The PDK used here is ASAP7 with modified .lib files: the timing, capacitance and power values were changed, while the .lef, .gds and wire RC files are unchanged. All results below are for the modified .lib, and differ from what the original PDK gives.

--- src/rtl/stripe_scheduler.sv ---
// Job sequencer for a striped alignment PE array: loads one 64-base stripe of B,
// streams gene A through the array, collects each stripe result and tracks the job-wide best.
module stripe_scheduler #(
   parameter int NUM_STRIPES = 16,
   parameter int SEQ_LEN     = 1024,
   parameter int FLUSH_MAX   = 128
) (
   input  logic         i_clk,
   input  logic         i_rst,
   input  logic         i_go,
   output logic         o_busy,
   output logic         o_done,
   output logic [3:0]   o_b_addr,
   input  logic [127:0] i_b_row,
   output logic [9:0]   o_a_addr,
   input  logic [1:0]   i_a_data,
   output logic         o_start,
   output logic [1:0]   o_A,
   output logic [127:0] o_B,
   input  logic         i_stripe_end,
   input  logic [9:0]   i_start_position,
   input  logic [9:0]   i_end_position,
   input  logic [13:0]  i_max_score_stripe,
   output logic         o_res_valid,
   output logic [3:0]   o_res_stripe,
   output logic [9:0]   o_res_end_pos,
   output logic [13:0]  o_res_score,
   output logic         o_res_timeout,
   output logic [13:0]  o_best_score,
   output logic [3:0]   o_best_stripe,
   output logic [9:0]   o_best_end_pos
);

   localparam logic [2:0] S_IDLE   = 3'd0;
   localparam logic [2:0] S_LOAD_B = 3'd1;
   localparam logic [2:0] S_WAIT_B = 3'd2;
   localparam logic [2:0] S_STREAM = 3'd3;
   localparam logic [2:0] S_FLUSH  = 3'd4;
   localparam logic [2:0] S_REPORT = 3'd5;
   localparam logic [2:0] S_DONE   = 3'd6;

   localparam logic [9:0] LAST_A      = 10'(SEQ_LEN - 1);
   localparam logic [3:0] LAST_STRIPE = 4'(NUM_STRIPES - 1);
   localparam int         FW          = $clog2(FLUSH_MAX + 1);
   localparam logic [FW-1:0] FLUSH_LAST = FW'(FLUSH_MAX - 1);

   logic [2:0]    state;
   logic [2:0]    state_nxt;
   logic [9:0]    base;
   logic [9:0]    a_ptr;
   logic [3:0]    stripe;
   logic [FW-1:0] flush_cnt;
   logic [9:0]    cap_start;
   logic          pe_end;
   logic          flush_timeout;
   logic [10:0]   base_sum;
   logic [9:0]    base_adv;

   // The PE's stripe_end only means something while A is being fed or drained.
   assign pe_end        = i_stripe_end && (state == S_STREAM || state == S_FLUSH);
   assign flush_timeout = (state == S_FLUSH) && !i_stripe_end && (flush_cnt == FLUSH_LAST);

   assign base_sum = {1'b0, base} + {1'b0, cap_start};
   assign base_adv = (base_sum > {1'b0, LAST_A}) ? LAST_A : base_sum[9:0];

   // NOTE: every variable assigned in always_comb gets a default first, so no path infers a latch.
   always_comb begin
      state_nxt = state;
      case (state)
         S_IDLE:   if (i_go) state_nxt = S_LOAD_B;
         S_LOAD_B: state_nxt = S_WAIT_B;
         S_WAIT_B: state_nxt = S_STREAM;
         S_STREAM: begin
            if (i_stripe_end)        state_nxt = S_REPORT;
            else if (a_ptr == LAST_A) state_nxt = S_FLUSH;
         end
         S_FLUSH:  if (i_stripe_end || flush_cnt == FLUSH_LAST) state_nxt = S_REPORT;
         S_REPORT: state_nxt = (stripe == LAST_STRIPE) ? S_DONE : S_LOAD_B;
         S_DONE:   state_nxt = S_IDLE;
         default:  state_nxt = S_IDLE;
      endcase
   end

   // NOTE: sequential state uses non-blocking assignments so every register samples pre-edge values.
   always_ff @(posedge i_clk or posedge i_rst) begin
      if (i_rst) begin
         state     <= S_IDLE;
         o_start   <= 1'b0;
         flush_cnt <= '0;
      end else begin
         state     <= state_nxt;
         o_start   <= (state == S_STREAM) && !i_stripe_end;
         flush_cnt <= (state == S_FLUSH) ? flush_cnt + FW'(1) : '0;
      end
   end

   always_ff @(posedge i_clk or posedge i_rst) begin
      if (i_rst) begin
         base   <= '0;
         stripe <= '0;
         a_ptr  <= '0;
         o_B    <= '0;
      end else begin
         case (state)
            S_IDLE: begin
               if (i_go) begin
                  base   <= '0;
                  stripe <= '0;
               end
            end
            S_WAIT_B: begin
               o_B   <= i_b_row;
               a_ptr <= base;
            end
            S_STREAM: begin
               if (!i_stripe_end && a_ptr != LAST_A) a_ptr <= a_ptr + 10'd1;
            end
            S_REPORT: begin
               // A timed-out stripe gives no start position, so the next stripe reuses this base.
               if (!o_res_timeout)         base   <= base_adv;
               if (stripe != LAST_STRIPE)  stripe <= stripe + 4'd1;
            end
            default: ;
         endcase
      end
   end

   always_ff @(posedge i_clk or posedge i_rst) begin
      if (i_rst) begin
         o_res_valid   <= 1'b0;
         o_res_stripe  <= '0;
         o_res_end_pos <= '0;
         o_res_score   <= '0;
         o_res_timeout <= 1'b0;
         cap_start     <= '0;
      end else begin
         o_res_valid <= pe_end || flush_timeout;
         if (pe_end) begin
            o_res_stripe  <= stripe;
            o_res_end_pos <= base + i_end_position;
            o_res_score   <= i_max_score_stripe;
            o_res_timeout <= 1'b0;
            cap_start     <= i_start_position;
         end else if (flush_timeout) begin
            o_res_stripe  <= stripe;
            o_res_end_pos <= LAST_A;
            o_res_score   <= '0;
            o_res_timeout <= 1'b1;
         end
      end
   end

   always_ff @(posedge i_clk or posedge i_rst) begin
      if (i_rst) begin
         o_best_score   <= '0;
         o_best_stripe  <= '0;
         o_best_end_pos <= '0;
      end else if (state == S_IDLE && i_go) begin
         o_best_score   <= '0;
         o_best_stripe  <= '0;
         o_best_end_pos <= '0;
      end else if (state == S_REPORT && o_res_score > o_best_score) begin
         // Strict compare: on a tie the earlier stripe stays the best.
         o_best_score   <= o_res_score;
         o_best_stripe  <= o_res_stripe;
         o_best_end_pos <= o_res_end_pos;
      end
   end

   assign o_busy   = (state != S_IDLE);
   assign o_done   = (state == S_DONE);
   assign o_b_addr = stripe;
   assign o_a_addr = a_ptr;
   assign o_A      = o_start ? i_a_data : 2'b00;

endmodule

--- config.mk ---
export PLATFORM = asap7
export DESIGN_NAME = stripe_scheduler
export DESIGN_NICKNAME = d
export VERILOG_FILES = /design/src/rtl/stripe_scheduler.sv
export SDC_FILE = /design/constraint.sdc
export NUM_CORES = 1
export LEC_CHECK = 0
export BUFFER_PORTS_ARGS = -buffer_cell BUFx2_ASAP7_75t_R
export CORE_MARGIN = 1
export CORE_UTILIZATION = 45
export CORNER = TC
export DETAILED_ROUTE_END_ITERATION = 12
export PLACE_DENSITY_LB_ADDON = 0.25
export SETUP_SLACK_MARGIN = 20.0
export SLEW_MARGIN = 20
export SYNTH_ARGS = -nofsm -noshare
export SYNTH_HDL_FRONTEND = slang
export SYNTH_SLANG_ARGS = --single-unit
export TC_NLDM_LIB_FILES = /design/modified/asap7sc7p5t_AO_RVT_TT_nldm_211120.lib /design/modified/asap7sc7p5t_INVBUF_RVT_TT_nldm_220122.lib /design/modified/asap7sc7p5t_OA_RVT_TT_nldm_211120.lib /design/modified/asap7sc7p5t_SIMPLE_RVT_TT_nldm_211120.lib /design/modified/asap7sc7p5t_SEQ_RVT_TT_nldm_220123.lib
--- constraint.sdc ---
# times in ps, capacitances in fF
create_clock -name i_clk -period 920 [get_ports i_clk]
set_clock_uncertainty 5 [all_clocks]
set_input_delay 138 -clock i_clk [delete_from_list [all_inputs] [get_ports i_clk]]
set_output_delay 138 -clock i_clk [all_outputs]
set_load 3 [all_outputs]
--- asap7_excerpts/config.mk ---
# Some lines of asap7/config.mk
# A value set with ?= is a default, which the design's own settings replace.
export DONT_USE_CELLS          = *x1p*_ASAP7* *xp*_ASAP7*
export DONT_USE_CELLS          += SDF* ICG*
export PLACE_DENSITY ?= 0.60
export MIN_ROUTING_LAYER       ?= M2
export MIN_CLK_ROUTING_LAYER   ?= M4
export MAX_ROUTING_LAYER       ?= M7
--- asap7_excerpts/tech.lef ---
# Some lines of asap7/lef/asap7_tech_1x_201209.lef
LAYER M1
  TYPE ROUTING ;
  DIRECTION VERTICAL ;
  PITCH 0.036 ;
  WIDTH 0.018 ;
END M1
LAYER M2
  TYPE ROUTING ;
  DIRECTION HORIZONTAL ;
  WIDTH 0.018 ;
  PITCH 0.045 0.036 ;
END M2
LAYER M3
  TYPE ROUTING ;
  DIRECTION VERTICAL ;
  PITCH 0.036 ;
  WIDTH 0.018 ;
END M3
LAYER M4
  TYPE ROUTING ;
  DIRECTION HORIZONTAL ;
  PITCH 0.048 ;
  WIDTH 0.024 ;
END M4
LAYER M5
  TYPE ROUTING ;
  DIRECTION VERTICAL ;
  PITCH 0.048 ;
  WIDTH 0.024 ;
END M5
LAYER M6
  TYPE ROUTING ;
  DIRECTION HORIZONTAL ;
  PITCH 0.064 ;
  WIDTH 0.032 ;
END M6
LAYER M7
  TYPE ROUTING ;
  DIRECTION VERTICAL ;
  PITCH 0.064 ;
  WIDTH 0.032 ;
  TYPE ROUTING ;
  DIRECTION VERTICAL ;
END M7
# Some lines of asap7/lef/asap7sc7p5t_28_R_1x_220121a.lef
SITE asap7sc7p5t
  CLASS CORE ;
  SIZE 0.054 BY 0.270 ;
END asap7sc7p5t
--- asap7_excerpts/setRC.tcl ---
# Some lines of asap7/setRC.tcl
# kohm/um and fF/um, for estimates until the routed wires are extracted.
set_layer_rc -layer M2 -resistance 4.62311E-02 -capacitance 1.84542E-01
set_layer_rc -layer M3 -resistance 3.63251E-02 -capacitance 1.53955E-01
set_layer_rc -layer M4 -resistance 2.03083E-02 -capacitance 1.89434E-01
set_layer_rc -layer M5 -resistance 1.93005E-02 -capacitance 1.71593E-01
set_layer_rc -layer M6 -resistance 1.18619E-02 -capacitance 1.76146E-01
set_layer_rc -layer M7 -resistance 1.25311E-02 -capacitance 1.47030E-01
set_wire_rc -signal -resistance 3.23151E-02 -capacitance 1.73323E-01
set_wire_rc -clock -resistance 5.13971E-02 -capacitance 1.44549E-01
--- asap7_excerpts/modified/cells.lib ---
/* Modified .lib (not the original ASAP7 values) */
/* An excerpt, not the whole library; the values are the modified ones that the flow read. It holds,
   for a selection of cell families, the type with the most total area after synthesis (run 1). It
   also covers part of the worst setup path after synthesis (run 1). Some of that path's arcs have
   their delay table, with only the index points near the path's slews and loads. Where several
   tables fit an arc's edges, the slowest sets its delay; tables that set no delay on this path are
   left out. Further tables are examples, with their first few index points only. Units and nominal
   conditions, the same in each file, are given once. Everything else is left out. */
/* /design/modified/asap7sc7p5t_AO_RVT_TT_nldm_211120.lib (modified) */
library (asap7sc7p5t_AO_RVT_TT_nldm_211120) {
  delay_model : table_lookup;
  capacitive_load_unit (1,ff);
  leakage_power_unit : "1pW";
  time_unit : "1ps";
  voltage_unit : "1V";
  nom_voltage : 0.7;
  lu_table_template (delay_template_7x7_x1) {
    variable_1 : input_net_transition;
    variable_2 : total_output_net_capacitance;
  }
  cell (AO21x1_ASAP7_75t_R) {
    area : 0.08748;
    leakage_power () {
      value : 87.3598;
    }
    pin (Y) {
      direction : output;
      function : "(A1 * A2) + (B)";
      timing () {
        related_pin : "A1";
        timing_sense : positive_unate;
        timing_type : combinational;
        cell_rise (delay_template_7x7_x1) {
          index_1 ("5, 10, 20");
          index_2 ("0.72, 1.44");
          values ( \
            "21.877, 26.171", \
            "23.3307, 27.6225", \
            "26.0009, 30.2973" \
          );
        }
      }
    }
    pin (A1) {
      direction : input;
      capacitance : 0.467061;
    }
    pin (A2) {
      direction : input;
      capacitance : 0.478817;
    }
    pin (B) {
      direction : input;
      capacitance : 0.479419;
    }
  }
}
/* /design/modified/asap7sc7p5t_INVBUF_RVT_TT_nldm_220122.lib (modified) */
library (asap7sc7p5t_INVBUF_RVT_TT_nldm_211120) {
  lu_table_template (delay_template_7x7_x1) {
    variable_1 : input_net_transition;
    variable_2 : total_output_net_capacitance;
  }
  cell (BUFx2_ASAP7_75t_R) {
    area : 0.0729;
    leakage_power () {
      value : 73.67;
    }
    pin (Y) {
      direction : output;
      function : "A";
      timing () {
        related_pin : "A";
        timing_sense : positive_unate;
        timing_type : combinational;
        cell_rise (delay_template_7x7_x1) {
          index_1 ("5, 10");
          index_2 ("1.44, 2.88");
          values ( \
            "20.7383, 24.7986", \
            "22.9152, 26.8902" \
          );
        }
      }
    }
    pin (A) {
      direction : input;
      capacitance : 0.512908;
    }
  }
  cell (INVx1_ASAP7_75t_R) {
    area : 0.04374;
    leakage_power () {
      value : 40.927;
    }
    pin (Y) {
      direction : output;
      function : "!A";
      timing () {
        related_pin : "A";
        timing_sense : negative_unate;
        timing_type : combinational;
        cell_rise (delay_template_7x7_x1) {
          index_1 ("5, 10");
          index_2 ("1.44, 2.88, 5.76");
          values ( \
            "12.0063, 19.0021, 32.9102", \
            "14.1714, 21.1217, 35.0604" \
          );
        }
      }
    }
    pin (A) {
      direction : input;
      capacitance : 0.440149;
    }
  }
}
/* /design/modified/asap7sc7p5t_OA_RVT_TT_nldm_211120.lib (modified) */
library (asap7sc7p5t_OA_RVT_TT_nldm_211120) {
  lu_table_template (delay_template_7x7_x1) {
    variable_1 : input_net_transition;
    variable_2 : total_output_net_capacitance;
  }
  power_lut_template (power_template_7x7_x1) {
    variable_1 : input_transition_time;
    variable_2 : total_output_net_capacitance;
  }
  cell (OA21x2_ASAP7_75t_R) {
    area : 0.10206;
    leakage_power () {
      value : 147.592;
    }
    pin (Y) {
      direction : output;
      function : "(A1 * B) + (A2 * B)";
      internal_power () {
        related_pin : "B";
        when : "(!A1 * A2)";
        rise_power (power_template_7x7_x1) {
          index_1 ("5, 10, 20");
          index_2 ("1.44, 2.88");
          values ( \
            "0.262597, 0.275287", \
            "0.256999, 0.269306", \
            "0.250672, 0.25637" \
          );
        }
      }
    }
    pin (A1) {
      direction : input;
      capacitance : 0.499216;
    }
    pin (A2) {
      direction : input;
      capacitance : 0.526402;
    }
    pin (B) {
      direction : input;
      capacitance : 0.515389;
    }
  }
  cell (OA31x2_ASAP7_75t_R) {
    area : 0.2187;
    pin (Y) {
      direction : output;
      function : "(A1 * B1) + (A2 * B1) + (A3 * B1)";
      timing () {
        related_pin : "A2";
        timing_sense : positive_unate;
        timing_type : combinational;
        cell_rise (delay_template_7x7_x1) {
          index_1 ("5, 10, 20");
          index_2 ("1.44, 2.88, 5.76");
          values ( \
            "24.6375, 28.3854, 34.721", \
            "26.0257, 29.7834, 36.1117", \
            "28.9567, 32.6947, 39.0261" \
          );
        }
      }
    }
    pin (A1) {
      direction : input;
      capacitance : 0.79358;
    }
    pin (A2) {
      direction : input;
      capacitance : 0.797685;
    }
    pin (A3) {
      direction : input;
      capacitance : 0.957276;
    }
    pin (B1) {
      direction : input;
      capacitance : 0.45162;
    }
  }
}
/* /design/modified/asap7sc7p5t_SIMPLE_RVT_TT_nldm_211120.lib (modified) */
library (asap7sc7p5t_SIMPLE_RVT_TT_nldm_211120) {
  lu_table_template (delay_template_7x7_x1) {
    variable_1 : input_net_transition;
    variable_2 : total_output_net_capacitance;
  }
  power_lut_template (power_template_7x7_x1) {
    variable_1 : input_transition_time;
    variable_2 : total_output_net_capacitance;
  }
  cell (AND2x2_ASAP7_75t_R) {
    area : 0.08748;
    pin (Y) {
      direction : output;
      function : "(A * B)";
      timing () {
        related_pin : "B";
        timing_sense : positive_unate;
        timing_type : combinational;
        cell_rise (delay_template_7x7_x1) {
          index_1 ("10, 20, 40");
          index_2 ("1.44, 2.88, 5.76");
          values ( \
            "18.517, 21.6897, 27.2078", \
            "21.1993, 24.3486, 29.883", \
            "25.6833, 28.9097, 34.5078" \
          );
        }
      }
    }
    pin (A) {
      direction : input;
      capacitance : 0.318995;
    }
    pin (B) {
      direction : input;
      capacitance : 0.347373;
    }
  }
  cell (AND3x1_ASAP7_75t_R) {
    area : 0.08748;
    leakage_power () {
      value : 85.646;
    }
    pin (Y) {
      direction : output;
      function : "(A * B * C)";
    }
    pin (A) {
      direction : input;
      capacitance : 0.389238;
    }
    pin (B) {
      direction : input;
      capacitance : 0.36499;
    }
    pin (C) {
      direction : input;
      capacitance : 0.364511;
    }
  }
  cell (MAJx2_ASAP7_75t_R) {
    area : 0.13122;
    leakage_power () {
      value : 82.5892;
    }
    pin (Y) {
      direction : output;
      function : "(A * B) + (A * C) + (B * C)";
      timing () {
        related_pin : "C";
        timing_sense : positive_unate;
        timing_type : combinational;
        when : "(!A * B)";
        cell_fall (delay_template_7x7_x1) {
          index_1 ("5, 10, 20, 40");
          index_2 ("1.44, 2.88");
          values ( \
            "22.7662, 25.7494", \
            "24.131, 27.1178", \
            "26.5491, 29.5367", \
            "30.9303, 33.9084" \
          );
        }
      }
    }
    pin (A) {
      direction : input;
      capacitance : 0.484071;
    }
    pin (B) {
      direction : input;
      capacitance : 0.913445;
    }
    pin (C) {
      direction : input;
      capacitance : 0.776798;
    }
  }
  cell (NAND2x1_ASAP7_75t_R) {
    area : 0.08748;
    leakage_power () {
      value : 37.4066;
    }
    pin (Y) {
      direction : output;
      function : "(!A) + (!B)";
      timing () {
        related_pin : "A";
        timing_sense : negative_unate;
        timing_type : combinational;
        cell_rise (delay_template_7x7_x1) {
          index_1 ("5, 10, 20");
          index_2 ("0.72, 1.44, 2.88");
          values ( \
            "9.13185, 11.7403, 16.8281", \
            "10.6414, 13.3355, 18.4063", \
            "13.8606, 16.504, 21.6375" \
          );
        }
      }
      internal_power () {
        related_pin : "B";
        rise_power (power_template_7x7_x1) {
          index_1 ("5, 10, 20");
          index_2 ("0.72, 1.44, 2.88");
          values ( \
            "0.306354, 0.318541, 0.328411", \
            "0.294302, 0.30385, 0.314894", \
            "0.282379, 0.289644, 0.300649" \
          );
        }
      }
    }
    pin (A) {
      direction : input;
      capacitance : 0.802048;
    }
    pin (B) {
      direction : input;
      capacitance : 0.802168;
    }
  }
  cell (NOR2x1_ASAP7_75t_R) {
    area : 0.08748;
    leakage_power () {
      value : 36.1076;
    }
    pin (Y) {
      direction : output;
      function : "(!A * !B)";
      timing () {
        related_pin : "A";
        timing_sense : negative_unate;
        timing_type : combinational;
        cell_rise (delay_template_7x7_x1) {
          index_1 ("5, 10, 20");
          index_2 ("0.72, 1.44");
          values ( \
            "7.12204, 9.27502", \
            "8.27587, 10.4459", \
            "10.1078, 12.5224" \
          );
        }
      }
    }
    pin (A) {
      direction : input;
      capacitance : 0.821115;
    }
    pin (B) {
      direction : input;
      capacitance : 0.834088;
    }
  }
  cell (OR3x1_ASAP7_75t_R) {
    area : 0.08748;
    leakage_power () {
      value : 75.0777;
    }
    pin (Y) {
      direction : output;
      function : "(A) + (B) + (C)";
      timing () {
        related_pin : "A";
        timing_sense : positive_unate;
        timing_type : combinational;
        cell_rise (delay_template_7x7_x1) {
          index_1 ("5, 10, 20");
          index_2 ("0.72, 1.44");
          values ( \
            "17.2961, 21.2745", \
            "19.4745, 23.4454", \
            "23.212, 27.1925" \
          );
        }
      }
    }
    pin (A) {
      direction : input;
      capacitance : 0.408141;
    }
    pin (B) {
      direction : input;
      capacitance : 0.381613;
    }
    pin (C) {
      direction : input;
      capacitance : 0.38181;
    }
  }
  cell (TIEHIx1_ASAP7_75t_R) {
    area : 0.04374;
    leakage_power () {
      value : 0.648856;
    }
    pin (H) {
      direction : output;
      function : "1";
    }
  }
  cell (XNOR2x2_ASAP7_75t_R) {
    area : 0.16038;
    leakage_power () {
      value : 196.326;
    }
    pin (Y) {
      direction : output;
      function : "(A * B) + (!A * !B)";
      timing () {
        related_pin : "B";
        timing_sense : negative_unate;
        timing_type : combinational;
        when : "!A";
        cell_rise (delay_template_7x7_x1) {
          index_1 ("5, 10");
          index_2 ("1.44, 2.88, 5.76");
          values ( \
            "27.0729, 30.2433, 36.0097", \
            "28.5479, 31.6971, 37.4647" \
          );
        }
      }
    }
    pin (A) {
      direction : input;
      capacitance : 0.651679;
    }
    pin (B) {
      direction : input;
      capacitance : 0.630033;
    }
  }
}
/* /design/modified/asap7sc7p5t_SEQ_RVT_TT_nldm_220123.lib (modified) */
library (asap7sc7p5t_SEQ_RVT_TT_nldm_220123) {
  lu_table_template (delay_template_7x7) {
    variable_1 : input_net_transition;
    variable_2 : total_output_net_capacitance;
  }
  power_lut_template (passive_power_template_7x1) {
    variable_1 : input_transition_time;
  }
  cell (DFFASRHQNx1_ASAP7_75t_R) {
    area : 0.37908;
    leakage_power () {
      value : 196.217;
    }
    pin (QN) {
      direction : output;
      function : "IQN";
      timing () {
        related_pin : "CLK";
        timing_sense : non_unate;
        timing_type : rising_edge;
        cell_rise (delay_template_7x7) {
          index_1 ("5, 10, 20");
          index_2 ("0.72, 1.44, 2.88");
          values ( \
            "44.106, 48.5664, 55.9014", \
            "45.5892, 50.0482, 57.3881", \
            "48.4748, 52.9487, 60.2808" \
          );
        }
      }
    }
    pin (CLK) {
      direction : input;
      capacitance : 0.41198;
      internal_power () {
        when : "(!D * !RESETN * !SETN * !QN)";
        rise_power (passive_power_template_7x1) {
          index_1 ("5, 10");
          values ( \
            "0.309736, 0.306365" \
          );
        }
      }
    }
    pin (D) {
      direction : input;
      capacitance : 0.499894;
    }
    pin (RESETN) {
      direction : input;
      capacitance : 0.658413;
    }
    pin (SETN) {
      direction : input;
      capacitance : 0.960711;
    }
    ff (IQN,IQNN) {
      clear : "!SETN";
      clocked_on : "CLK";
      next_state : "!D";
      preset : "!RESETN";
    }
  }
}
# results with the modified .lib
## After elaboration in Yosys (flattened, before gate mapping)

Cells that the tools add are included.

- Shift-type cells: 0
- Eq/ne operators: 17
- $lt $le $gt $ge: 2
- Divide/modulo/power cells: 0
- Muxes and demuxes: 31
- Reductions and logical operators: 21
- Bitwise logic cells: 0
- $mul: 0
- Add/subtract/negate cells: 5

Operator list:

| kind | count |
|---|---|
| 10-bit 2-to-1 mux | 8 |
| 14-bit 2-to-1 mux | 4 |
| 10-bit one-hot mux with 2 select lines | 2 |
| 4-bit 2-to-1 mux | 6 |
| 3-bit one-hot mux with 6 select lines | 1 |
| 3-bit 2-to-1 mux | 5 |
| 14-bit > comparator | 1 |
| 10-bit by 10-bit adder with 11-bit output | 1 |
| 11-bit by 10-bit > comparator with 1-bit output (second input constant) | 1 |
| 10-bit by 1-bit adder with 10-bit output (second input constant) | 1 |
| 10-bit adder | 1 |
| 10-bit equality test (second input constant) | 1 |
| 10-bit inequality test (second input constant) | 1 |
| 3-bit equality test (second input constant) | 3 |
| 3-bit AND reduction | 3 |
| 8-bit by 1-bit adder with 8-bit output (second input constant) | 1 |
| 8-bit by 7-bit equality test with 1-bit output (second input constant) | 1 |
| 8-bit 2-to-1 mux | 1 |
| 4-bit one-hot mux with 2 select lines | 1 |
| 2-bit nonzero test | 4 |
| 1-bit logical AND | 7 |
| 3-bit by 2-bit equality test with 1-bit output (second input constant) | 2 |
| 2-bit inequality test (second input constant) | 3 |
| 4-bit by 1-bit adder with 4-bit output (second input constant) | 1 |
| 12 further kinds | 16 |

- Output and inout port bits: 205
- RAM bits: 0
- Word-level logic and storage cells: 92
- Bits in latches: 0
- Input port bits: 168
- Register bits: 232
- Memory bits (read-only): 0
- Memories: 0

## Longest topological paths before layout

Gate-level depths: netlist (run 1).

- Depth after elaboration: 5
- Gate-level depth with buffers: 11
- Depth with buffers taken out: 10

## Worst setup path before layout (run 1)

OpenSTA, ideal clock, no wires.

- Path kind: input -> register
- Start point: in i_end_position[1]
- End point: reg o_res_end_pos[8]
- Cell stages on the path: 10
- Required time: 898.8 ps
- Data arrival time: 356.7 ps
- Setup slack: 542.2 ps
- Setup time: 16.2 ps
- Buffers on the path: 0
- Cells stage by stage: INVx1 > AND2x2 > OA31x2 > FAx1 > MAJx2 > MAJx2 > MAJx2 > MAJx2 > XNOR2x2 > OA22x2

- Word-level cells in the longest chain between the ends: 2

Ends and longest elaborated chain:

| item | RTL line | RTL |
|---|---|---|
| start, declared | 22 | `input logic [9:0] i_end_position,` |
| 10-bit adder | 140 | `o_res_end_pos <= base + i_end_position;` |
| 10-bit 2-to-1 mux | 138 | `if (pe_end) begin` |
| end signal, assigned | 140 |  |
| end, declared | 26 | `output logic [9:0] o_res_end_pos,` |

Every way passes these cells.
A chain may end at the register's enable or synchronous reset.

## Final worst setup path (run 1)

- Start point: reg state[1]
- End point: out o_busy

- Word-level cells in the longest chain between the ends: 1

Ends and longest elaborated chain:

| item | RTL line | RTL |
|---|---|---|
| start, declared | 47 | `logic [2:0] state;` |
| start signal, assigned | 91 | `state <= state_nxt;` |
| 3-bit nonzero test | 170 | `assign o_busy = (state != S_IDLE);` |
| end, declared | 11 | `output logic o_busy,` |

Every way passes these cells.

## The excerpt's cells in the synthesized netlist (run 1)

Cells by type:

| library cell | count | area (µm²) |
|---|---|---|
| DFFASRHQNx1 | 232 | 87.947 |
| OA21x2 | 159 | 16.228 |
| NAND2x1 | 155 | 13.559 |
| INVx1 | 227 | 9.929 |
| AO21x1 | 60 | 5.249 |
| BUFx2 | 64 | 4.666 |
| XNOR2x2 | 24 | 3.849 |
| AND3x1 | 42 | 3.674 |
| NOR2x1 | 41 | 3.587 |
| OR3x1 | 22 | 1.925 |
| AND2x2 | 19 | 1.662 |
| MAJx2 | 12 | 1.575 |
| OA31x2 | 2 | 0.437 |
| TIEHIx1 | 1 | 0.044 |
| other types (30) | 147 | 19.318 |
| total | 1207 | 173.648 |

## Cell delays on the worst setup path before layout (run 1)

OpenSTA, ideal clock, no wires.

- Path kind: input -> register
- Arrival at the input port: 138.0 ps

Arc by arc:

| library cell | arc | transitions | input slew (ps) | fanout | output load (fF) | cell delay (ps) | arrival at the output (ps) |
|---|---|---|---|---|---|---|---|
| INVx1 | A -> Y | fall -> rise | 0.0 | 2 | 1.82 | 11.7 | 149.7 |
| AND2x2 | B -> Y | rise -> rise | 21.7 | 1 | 0.78 | 20.1 | 169.9 |
| OA31x2 | A2 -> Y | rise -> rise | 8.9 | 2 | 1.99 | 27.1 | 197.0 |
| FAx1 | CI -> CON | rise -> fall | 15.1 | 2 | 1.43 | 18.1 | 215.1 |
| MAJx2 | C -> Y | fall -> fall | 32.3 | 1 | 0.78 | 27.9 | 243.0 |
| MAJx2 | C -> Y | fall -> fall | 8.7 | 2 | 1.34 | 23.6 | 266.6 |
| MAJx2 | C -> Y | fall -> fall | 10.1 | 1 | 0.78 | 22.8 | 289.3 |
| MAJx2 | C -> Y | fall -> fall | 8.4 | 1 | 0.56 | 21.9 | 311.2 |
| XNOR2x2 | B -> Y | fall -> rise | 7.8 | 1 | 0.45 | 25.7 | 337.0 |
| OA22x2 | B1 -> Y | rise -> rise | 8.0 | 1 | 0.50 | 19.7 | 356.7 |

- Data arrival time: 356.7 ps
- Required time: 898.8 ps
- Setup slack: 542.2 ps

# results with the modified .lib
==> run_results.csv, run 1 <==
group,metric,value,unit
power,p_per_area,9700,mW/mm²
clocking,cts_hold_buf,0,
sta,grt_setup_unrepaired,"no",
final_layout,n_antenna_cell,0,
global_routing,grt_max_degree,119,
floorplanning,coreArea,381,µm²
yosys,synth_comb_area_leader,"compound AO/OA/AOI/OAI gates",
routing,drc,0,
yosys,synth_top_flop_cell,"DFFASRHQNx1",
place,portBuffers,372,
sta,slew_headroom,38.6,%
global_routing,gr-total-overflow,0,
final_layout,areaGrowthSynthToFinish,26.1,%
place,post-place-ws,471,ps
yosys,synthTopCellsByArea,"DFFASRHQNx1 (51%), OA21x2 (9.3%), NAND2x1 (7.8%)",
yosys,yosys.cell_types.count,44,
routing,drt_wl_total,4120,µm
clocking,insertion_delay,124,ps
yosys,ys_ff_latch,232,
yosys,synth-simple-area-share,16.5,%
setup_path,cp-start-kind,"register",
run,drv_cap,0,
yosys,syn_area_per_cell,0.144,µm²
place,dp.cells,1891,
clocking,cts_tree,"built",
routing,viasPerCell,6.59,
setup_path,slowest_delay,64,ps
status,status,"completed",
routing,drtPass1Iterations,3,
yosys,synth.top_cell.area_share,50.6,%
clocking,cts_resized,0,
setup_path,crit_fanout,8,
setup_path,cp-end-kind,"primary output",
clocking,clkTransAtPathRegs,19,ps
clocking,cts_setup_buffers,0,
power,total_power,2.12,mW
setup_path,path_cells,"INVx1 -> OR3x1 -> BUFx2",
floorplanning,start_util,45.6,%
clocking,numCtsBuffers,29,
sta,period_share,48.9,%
sta,fin_setup_tns,0,ps
yosys,syn_inst,1207,
clocking,numClockSinks,232,
sta,finalWorstSetupSlack,471,ps
clocking,cts_max_level,1,
floorplanning,fp.dieH,21.6,µm
hold_path,hold_class,"in -> reg",
sta,hold_violations,0,
final_layout,stdcell_count,1945,
sta,finalSetupViolations,0,
global_routing,grt_pass1_vias,11873,
yosys,synth.largest_area_cell,"DFFASRHQNx1",
yosys,synth-adder-area-share,1.34,%
floorplanning,rows,72,
floorplanning,io_pins,373,
routing,routedWlPerCell,2.12,µm
routing,postRouteAntennaNets,0,
yosys,synthArstFlopShare,100,%
global_routing,grtUsageTotal,10.4,%
yosys,synth-compound-area-share,19.2,%
final_layout,drive_gt1_share,38.7,%
routing,vias,12811,
sta,finalMaxSlewViolations,0,
setup_path,worstPathBufferInverterCount,2,
setup_path,cp_slowest_cell,"DFFASRHQNx1",
clocking,cts_root_buf,"BUFx4",
clocking,cts_buffer_depth,3,
sta,period_minus_slack,449,ps
floorplanning,die_w,21.6,µm
sta,fmax,2230,MHz
setup_path,crit_required,777,ps
power,peakVddDrop,2280,µV
sta,worst_pin_slew,197,ps
floorplanning,die-area,468,µm²
setup_path,crit_family,"buffers and inverters",
final_layout,fin_nets,1953,
place,place.gp.congestion,0.581,
power,p_leak,97.3,nW
yosys,syn_area,174,µm²
setup_path,critPathArrivalTime,306,ps
yosys,synth_xor_area_share,3.32,%
place,dp_hpwl,3090,µm
routing,dr.first_iter.drc_count,416,
yosys,ys_warn_count,1,
global_routing,grt_pass1_wl,6250,µm
setup_path,critical_path_class,"reg -> out",
yosys,synth-seq-area-share,50.6,%
==> sequential cells by signal (all words and copies together), names as in the netlist, 8 cells and up <==
signal,count
cap_start,10
o_a_addr,10
o_best_score,14
o_best_end_pos,10
base,10
o_res_score,14
o_res_end_pos,10
o_B,128
flush_cnt,8
==> per-stage QoR <==
| step | instance area, µm² | utilization [%] | hold slack, ps |
|---|---|---|---|
| 3_3_place_gp | 211 | 55.3 | 46.1 |
| 2_1_floorplan | 184 | - | 44.5 |
| 6_report | 219 | 57.5 | 34.4 |
| 4_1_cts | 217 | 57.0 | 28.5 |
| 5_1_grt | 219 | 57.5 | 22.3 |
| 3_5_place_dp | 211 | 55.3 | 46.6 |
==> path summary, 6_finish.rpt <==
kind | startpoint | endpoint | slack (ps) | cells after the start
setup / recovery | state[1]$_DFFE_PP0P_ | o_busy | 471 | 3
hold / removal | i_start_position[9] | cap_start[9]$_DFFE_PP0P_ | 34 | 2
setup reg to reg | state[2]$_DFFE_PP0P_ | o_res_end_pos[7]$_DFFE_PP0P_ | 477 | 8
hold reg to reg | o_res_end_pos[4]$_DFFE_PP0P_ | o_res_end_pos[4]$_DFFE_PP0P_ | 46 | 1
max in group asynchronous | i_rst | o_a_addr[3]$_DFFE_PP0P_ | 627 | 5
min in group asynchronous | i_rst | o_B[38]$_DFFE_PP0P_ | 52 | 2
==> report_power, final <==
group | leakage (nW) | switching (mW) | internal [mW]
logic | 64.6 | 0.482 | 0.687
clock network | 4.62 | 0.0988 | 0.173
registers | 28.1 | 0.104 | 0.581
==> layout make-up <==
class | instances | area, µm²
Clock inverter | 18 | 1.22
Clock buffer | 32 | 5.38
Tie cell | 232 | 10.1
Multi-Input combinational cell | 672 | 70.1
Inverter | 231 | 10.2
Tap cell | 144 | 4.20
Sequential cell | 232 | 87.9
Timing Repair Buffer | 384 | 29.7
Fill cell | 2017 | 162
==> cell usage after synthesis (19+ instances only) <==
library cell	instances
OA21x2	159
OR3x1	22
AO22x1	19
DFFASRHQNx1	232
AO21x1	60
INVx1	227
NAND2x1	155
BUFx2	64
AND2x2	19
AND3x1	42
NOR2x1	41
XNOR2x2	24
==> placed cells by master, fill, tap and decap left out, types with 3 or more instances in the layout <==
master / n
BUFx24: 4
INVx1: 238
OR3x1: 22
BUFx4: 3
INVx3: 5
XOR2x2: 12
OR4x1: 9
AO21x1: 60
INVx2: 3
BUFx6f: 3
NOR2x1: 41
OAI21x1: 9
OA211x2: 10
NOR3x1: 3
XNOR2x2: 24
NAND2x1: 155
AO22x1: 19
AOI21x1: 5
OA21x2: 159
AOI22x1: 6
AO22x2: 4
AO221x1: 6
DFFASRHQNx1: 232
BUFx8: 29
FAx1: 3
TIEHIx1: 232
AND2x2: 19
OR2x2: 15
BUFx2: 372
AND3x1: 42
MAJx2: 12
BUFx3: 5
OR5x1: 4
OA22x2: 6
AOI221x1: 10
==> layer usage <==
layer  track usage, %  routed length [µm]
M7                  0                   0
M6                  0                   0
M5               4.29                 296
M4               3.43                 523
M3               20.2                1900
M2               23.3                1390
==> logic make-up (layout without fill, tap and decap cells) <==
family	count (synthesis)	after routing
flops	232	232
compound gates	302	302
fa+ha+maj	16	16
buf+inv	302	665
xor+xnor	36	36
simple gates	318	318
other cells	1	232
(Power assumes the default switching activity.)
==> run 2: changes to the inputs <==
--- a/config.mk
+++ b/config.mk
@@ -5,6 +5,7 @@
 export SDC_FILE = /design/constraint.sdc
 export NUM_CORES = 1
 export LEC_CHECK = 0
+export ABC_AREA = 1
 export BUFFER_PORTS_ARGS = -buffer_cell BUFx2_ASAP7_75t_R
 export CORE_MARGIN = 1
 export CORE_UTILIZATION = 45
==> constraint.sdc (replaced) <==
# times in ps, capacitances in fF
create_clock -name i_clk -period 460 [get_ports i_clk]
set_clock_uncertainty 5 [all_clocks]
set_input_delay 69 -clock i_clk [delete_from_list [all_inputs] [get_ports i_clk]]
set_output_delay 69 -clock i_clk [all_outputs]
set_load 3 [all_outputs]
# results with the modified .lib
==> run 2 against run 1 <==
Utilization rose by 5.1 points; design area increased by 17%; routed wire length grew 11%; first-iteration DRC count is 8.2% lower; largest cell class unchanged; sequential power grew 89%.
==> run_results.csv, run 2 <==
group,metric,value,unit
status,status,"completed",
setup_path,critPathCapture,"o_busy",
setup_path,cp-end-kind,"primary output",
global_routing,gr-total-overflow,0,
routing,wl_m2,1670,µm
clocking,numClockSinks,232,
place,portBuffers,372,
floorplanning,die_w,22.4,µm
yosys,synthTopCellsByArea,"DFFASRHQNx1 (47%), NOR2x1 (14%), AO21x1 (6.7%)",
yosys,synth.largest_area_cell,"DFFASRHQNx1",
yosys,synth.most_common_cell,"NOR2x1",
clocking,cts_buffer_depth,3,
sta,period_share,84.2,%
final_layout,fin_util,62.5,%
yosys,synth_top_flop_cell,"DFFASRHQNx1",
routing,drt_wl_total,4590,µm
routing,postRouteAntennaNets,0,
hold_path,hold_class,"in -> reg",
sta,worst_pin_slew,214,ps
final_layout,largest_register_ffs,128,
routing,drc,0,
yosys,syn_area_per_cell,0.137,µm²
floorplanning,start_util,45.4,%
setup_path,crit_fanout,7,
yosys,synthArstFlopShare,100,%
setup_path,path_cells,"INVx1 -> OR3x1 -> BUFx2",
power,total_power,4.21,mW
final_layout,areaGrowthSynthToFinish,37.7,%
power,peakVddDrop,6300,µV
final_layout,top_register,"o_B",
yosys,ys_warn_count,1,
floorplanning,io_pins,373,
clocking,cts_max_level,1,
setup_path,critPathArrivalTime,314,ps
setup_path,crit_required,386,ps
global_routing,grt_pass1_vias,14029,
yosys,yosys.cell_types.count,32,
final_layout,fin_nets,2454,
place,placed_area,226,µm²
routing,viasPerCell,6.10,
yosys,synthTopCellsByCount,"NOR2x1 (302), INVx1 (248), DFFASRHQNx1 (232), AO21x1 (144), NAND2x1 (95)",
clocking,cts_root_buf,"BUFx4",
final_layout,final_area,257,µm²
yosys,synth-seq-area-share,47.1,%
routing,dr_wl_m4,663,µm
setup_path,cp-start-kind,"register",
sta,grt_setup_unrepaired,"no",
routing,wl_m3,2100,µm
power,p_leak,108,nW
setup_path,startpoint,"state[2]$_DFFE_PP0P_",
yosys,ys_ff_latch,232,
yosys,syn_area,187,µm²
final_layout,n_antenna_cell,0,
setup_path,reg2regPathDepth,9,
routing,routedWlPerCell,1.87,µm
sta,fin_setup_tns,0,ps
global_routing,grt_pass1_wl,7260,µm
setup_path,cp_slowest_cell,"DFFASRHQNx1",
setup_path,critical_path_class,"reg -> out",
clocking,numCtsBuffers,28,
place,place.gp.congestion,0.541,
sta,period_minus_slack,388,ps
routing,drtPass1Iterations,4,
sta,finalMaxSlewViolations,0,
sta,fmax,2580,MHz
global_routing,grtUsageTotal,11.0,%
yosys,syn_inst,1359,
place,dp_hpwl,3280,µm
run,drv_cap,0,
routing,dr.first_iter.drc_count,382,
setup_path,rrSetupSlack,113,ps
final_layout,final_cell_mix,"BUFx2 (709), NOR2x1 (302), INVx1 (258)",
sta,finalSetupViolations,0,
global_routing,grt_max_degree,141,
floorplanning,rows,75,
power,p_per_area,16400,mW/mm²
yosys,synth.top_cell.area_share,47.1,%
clocking,cts_setup_buffers,0,
sta,hold_violations,0,
final_layout,final_common_cell,"BUFx2",
floorplanning,die-area,500,µm²
setup_path,r2r-end,"o_res_stripe[2]$_DFFE_PP0P_",
clocking,insertion_delay,125,ps
floorplanning,fp.dieH,22.4,µm
floorplanning,coreArea,411,µm²
final_layout,drive_gt1_share,37.8,%
clocking,cts_tree,"built",
routing,vias,14946,
clocking,clkTransAtPathRegs,18,ps
final_layout,largestRegisters,"o_B: 128 flops, o_best_score: 14 flops, o_res_score: 14 flops",
setup_path,slowest_delay,65,ps
setup_path,r2r_start,"state[1]$_DFFE_PP0P_",
sta,slew_headroom,33.0,%
## run 2: cell type report
type | instances | area [µm²]
Tie cell | 232 | 10.1
Sequential cell | 232 | 87.9
Fill cell | 2087 | 154
Timing Repair Buffer | 722 | 54.2
Multi-Input combinational cell | 798 | 81.6
Tap cell | 150 | 4.37
Inverter | 269 | 12.2
Clock inverter | 15 | 0.816
Clock buffer | 34 | 5.73
## run 2: worst max-delay path: cells and delay by family, from the launching register on
kind                   cells  cell delay [ps]
DFF                        1               65
and+or+nand+nor            1               49
buffers and inverters      2               73
## run 2: cells by family after synthesis
family / synth area share (%)
xor gates and xnor gates: 4.05
buffers and inverters: 9.16
AOI/OAI and AO/OA: 13.6
adders and majority gates: 0.820
other: 0.0234
and+or+nand+nor: 25.3
DFF: 47.1
## run 2: worst min-delay path by stage
stage                                  startpoint                            end  cells past startpoint  slack, ps
global placement    o_best_end_pos[5]$_DFFE_PP0P_  o_best_end_pos[5]$_DFFE_PP0P_                      1         43
CTS                             i_end_position[6]   o_res_end_pos[6]$_DFFE_PP0P_                      5          3
floorplan           o_best_end_pos[0]$_DFFE_PP0P_  o_best_end_pos[0]$_DFFE_PP0P_                      1         41
global route                    i_end_position[4]   o_res_end_pos[4]$_DFFE_PP0P_                      5        0.2
detailed placement   o_best_stripe[3]$_DFFE_PP0P_   o_best_stripe[3]$_DFFE_PP0P_                      1         43
finish                          i_end_position[4]   o_res_end_pos[4]$_DFFE_PP0P_                      5         10
## run 2: layer usage
metal / up-vias / global-route usage, % / share of wire [%]
M1: 5707 / - / -
M2: 7992 / 26.7 / 36
M3: 1062 / 21.1 / 46
M4: 185 / 3.97 / 14
M5: 0 / 2.24 / 3.3
M6: 0 / 0 / 0
M7: - / 0 / 0
## run 2: repair_timing
item,in CTS,in global routing
setup endpoints to repair,0,0
hold buffers,335,2
endpoints found under the hold margin,252,21
gates resized for setup,0,0
## run 2: through the flow
step,hold WS [ps],cells,worst slack [ps]
floorplan,40.9,1590,42.0
global placement,42.8,2062,128
detailed placement,42.8,2065,120
CTS,2.59,2449,64.3
global route,0.239,2452,52.9
finish,9.65,2452,72.5
## run 2: power breakdown
part	total (mW)	switching, mW	internal [mW]
combinational	2.36	1.14	1.22
clock	0.560	0.196	0.364
sequential	1.29	0.211	1.08
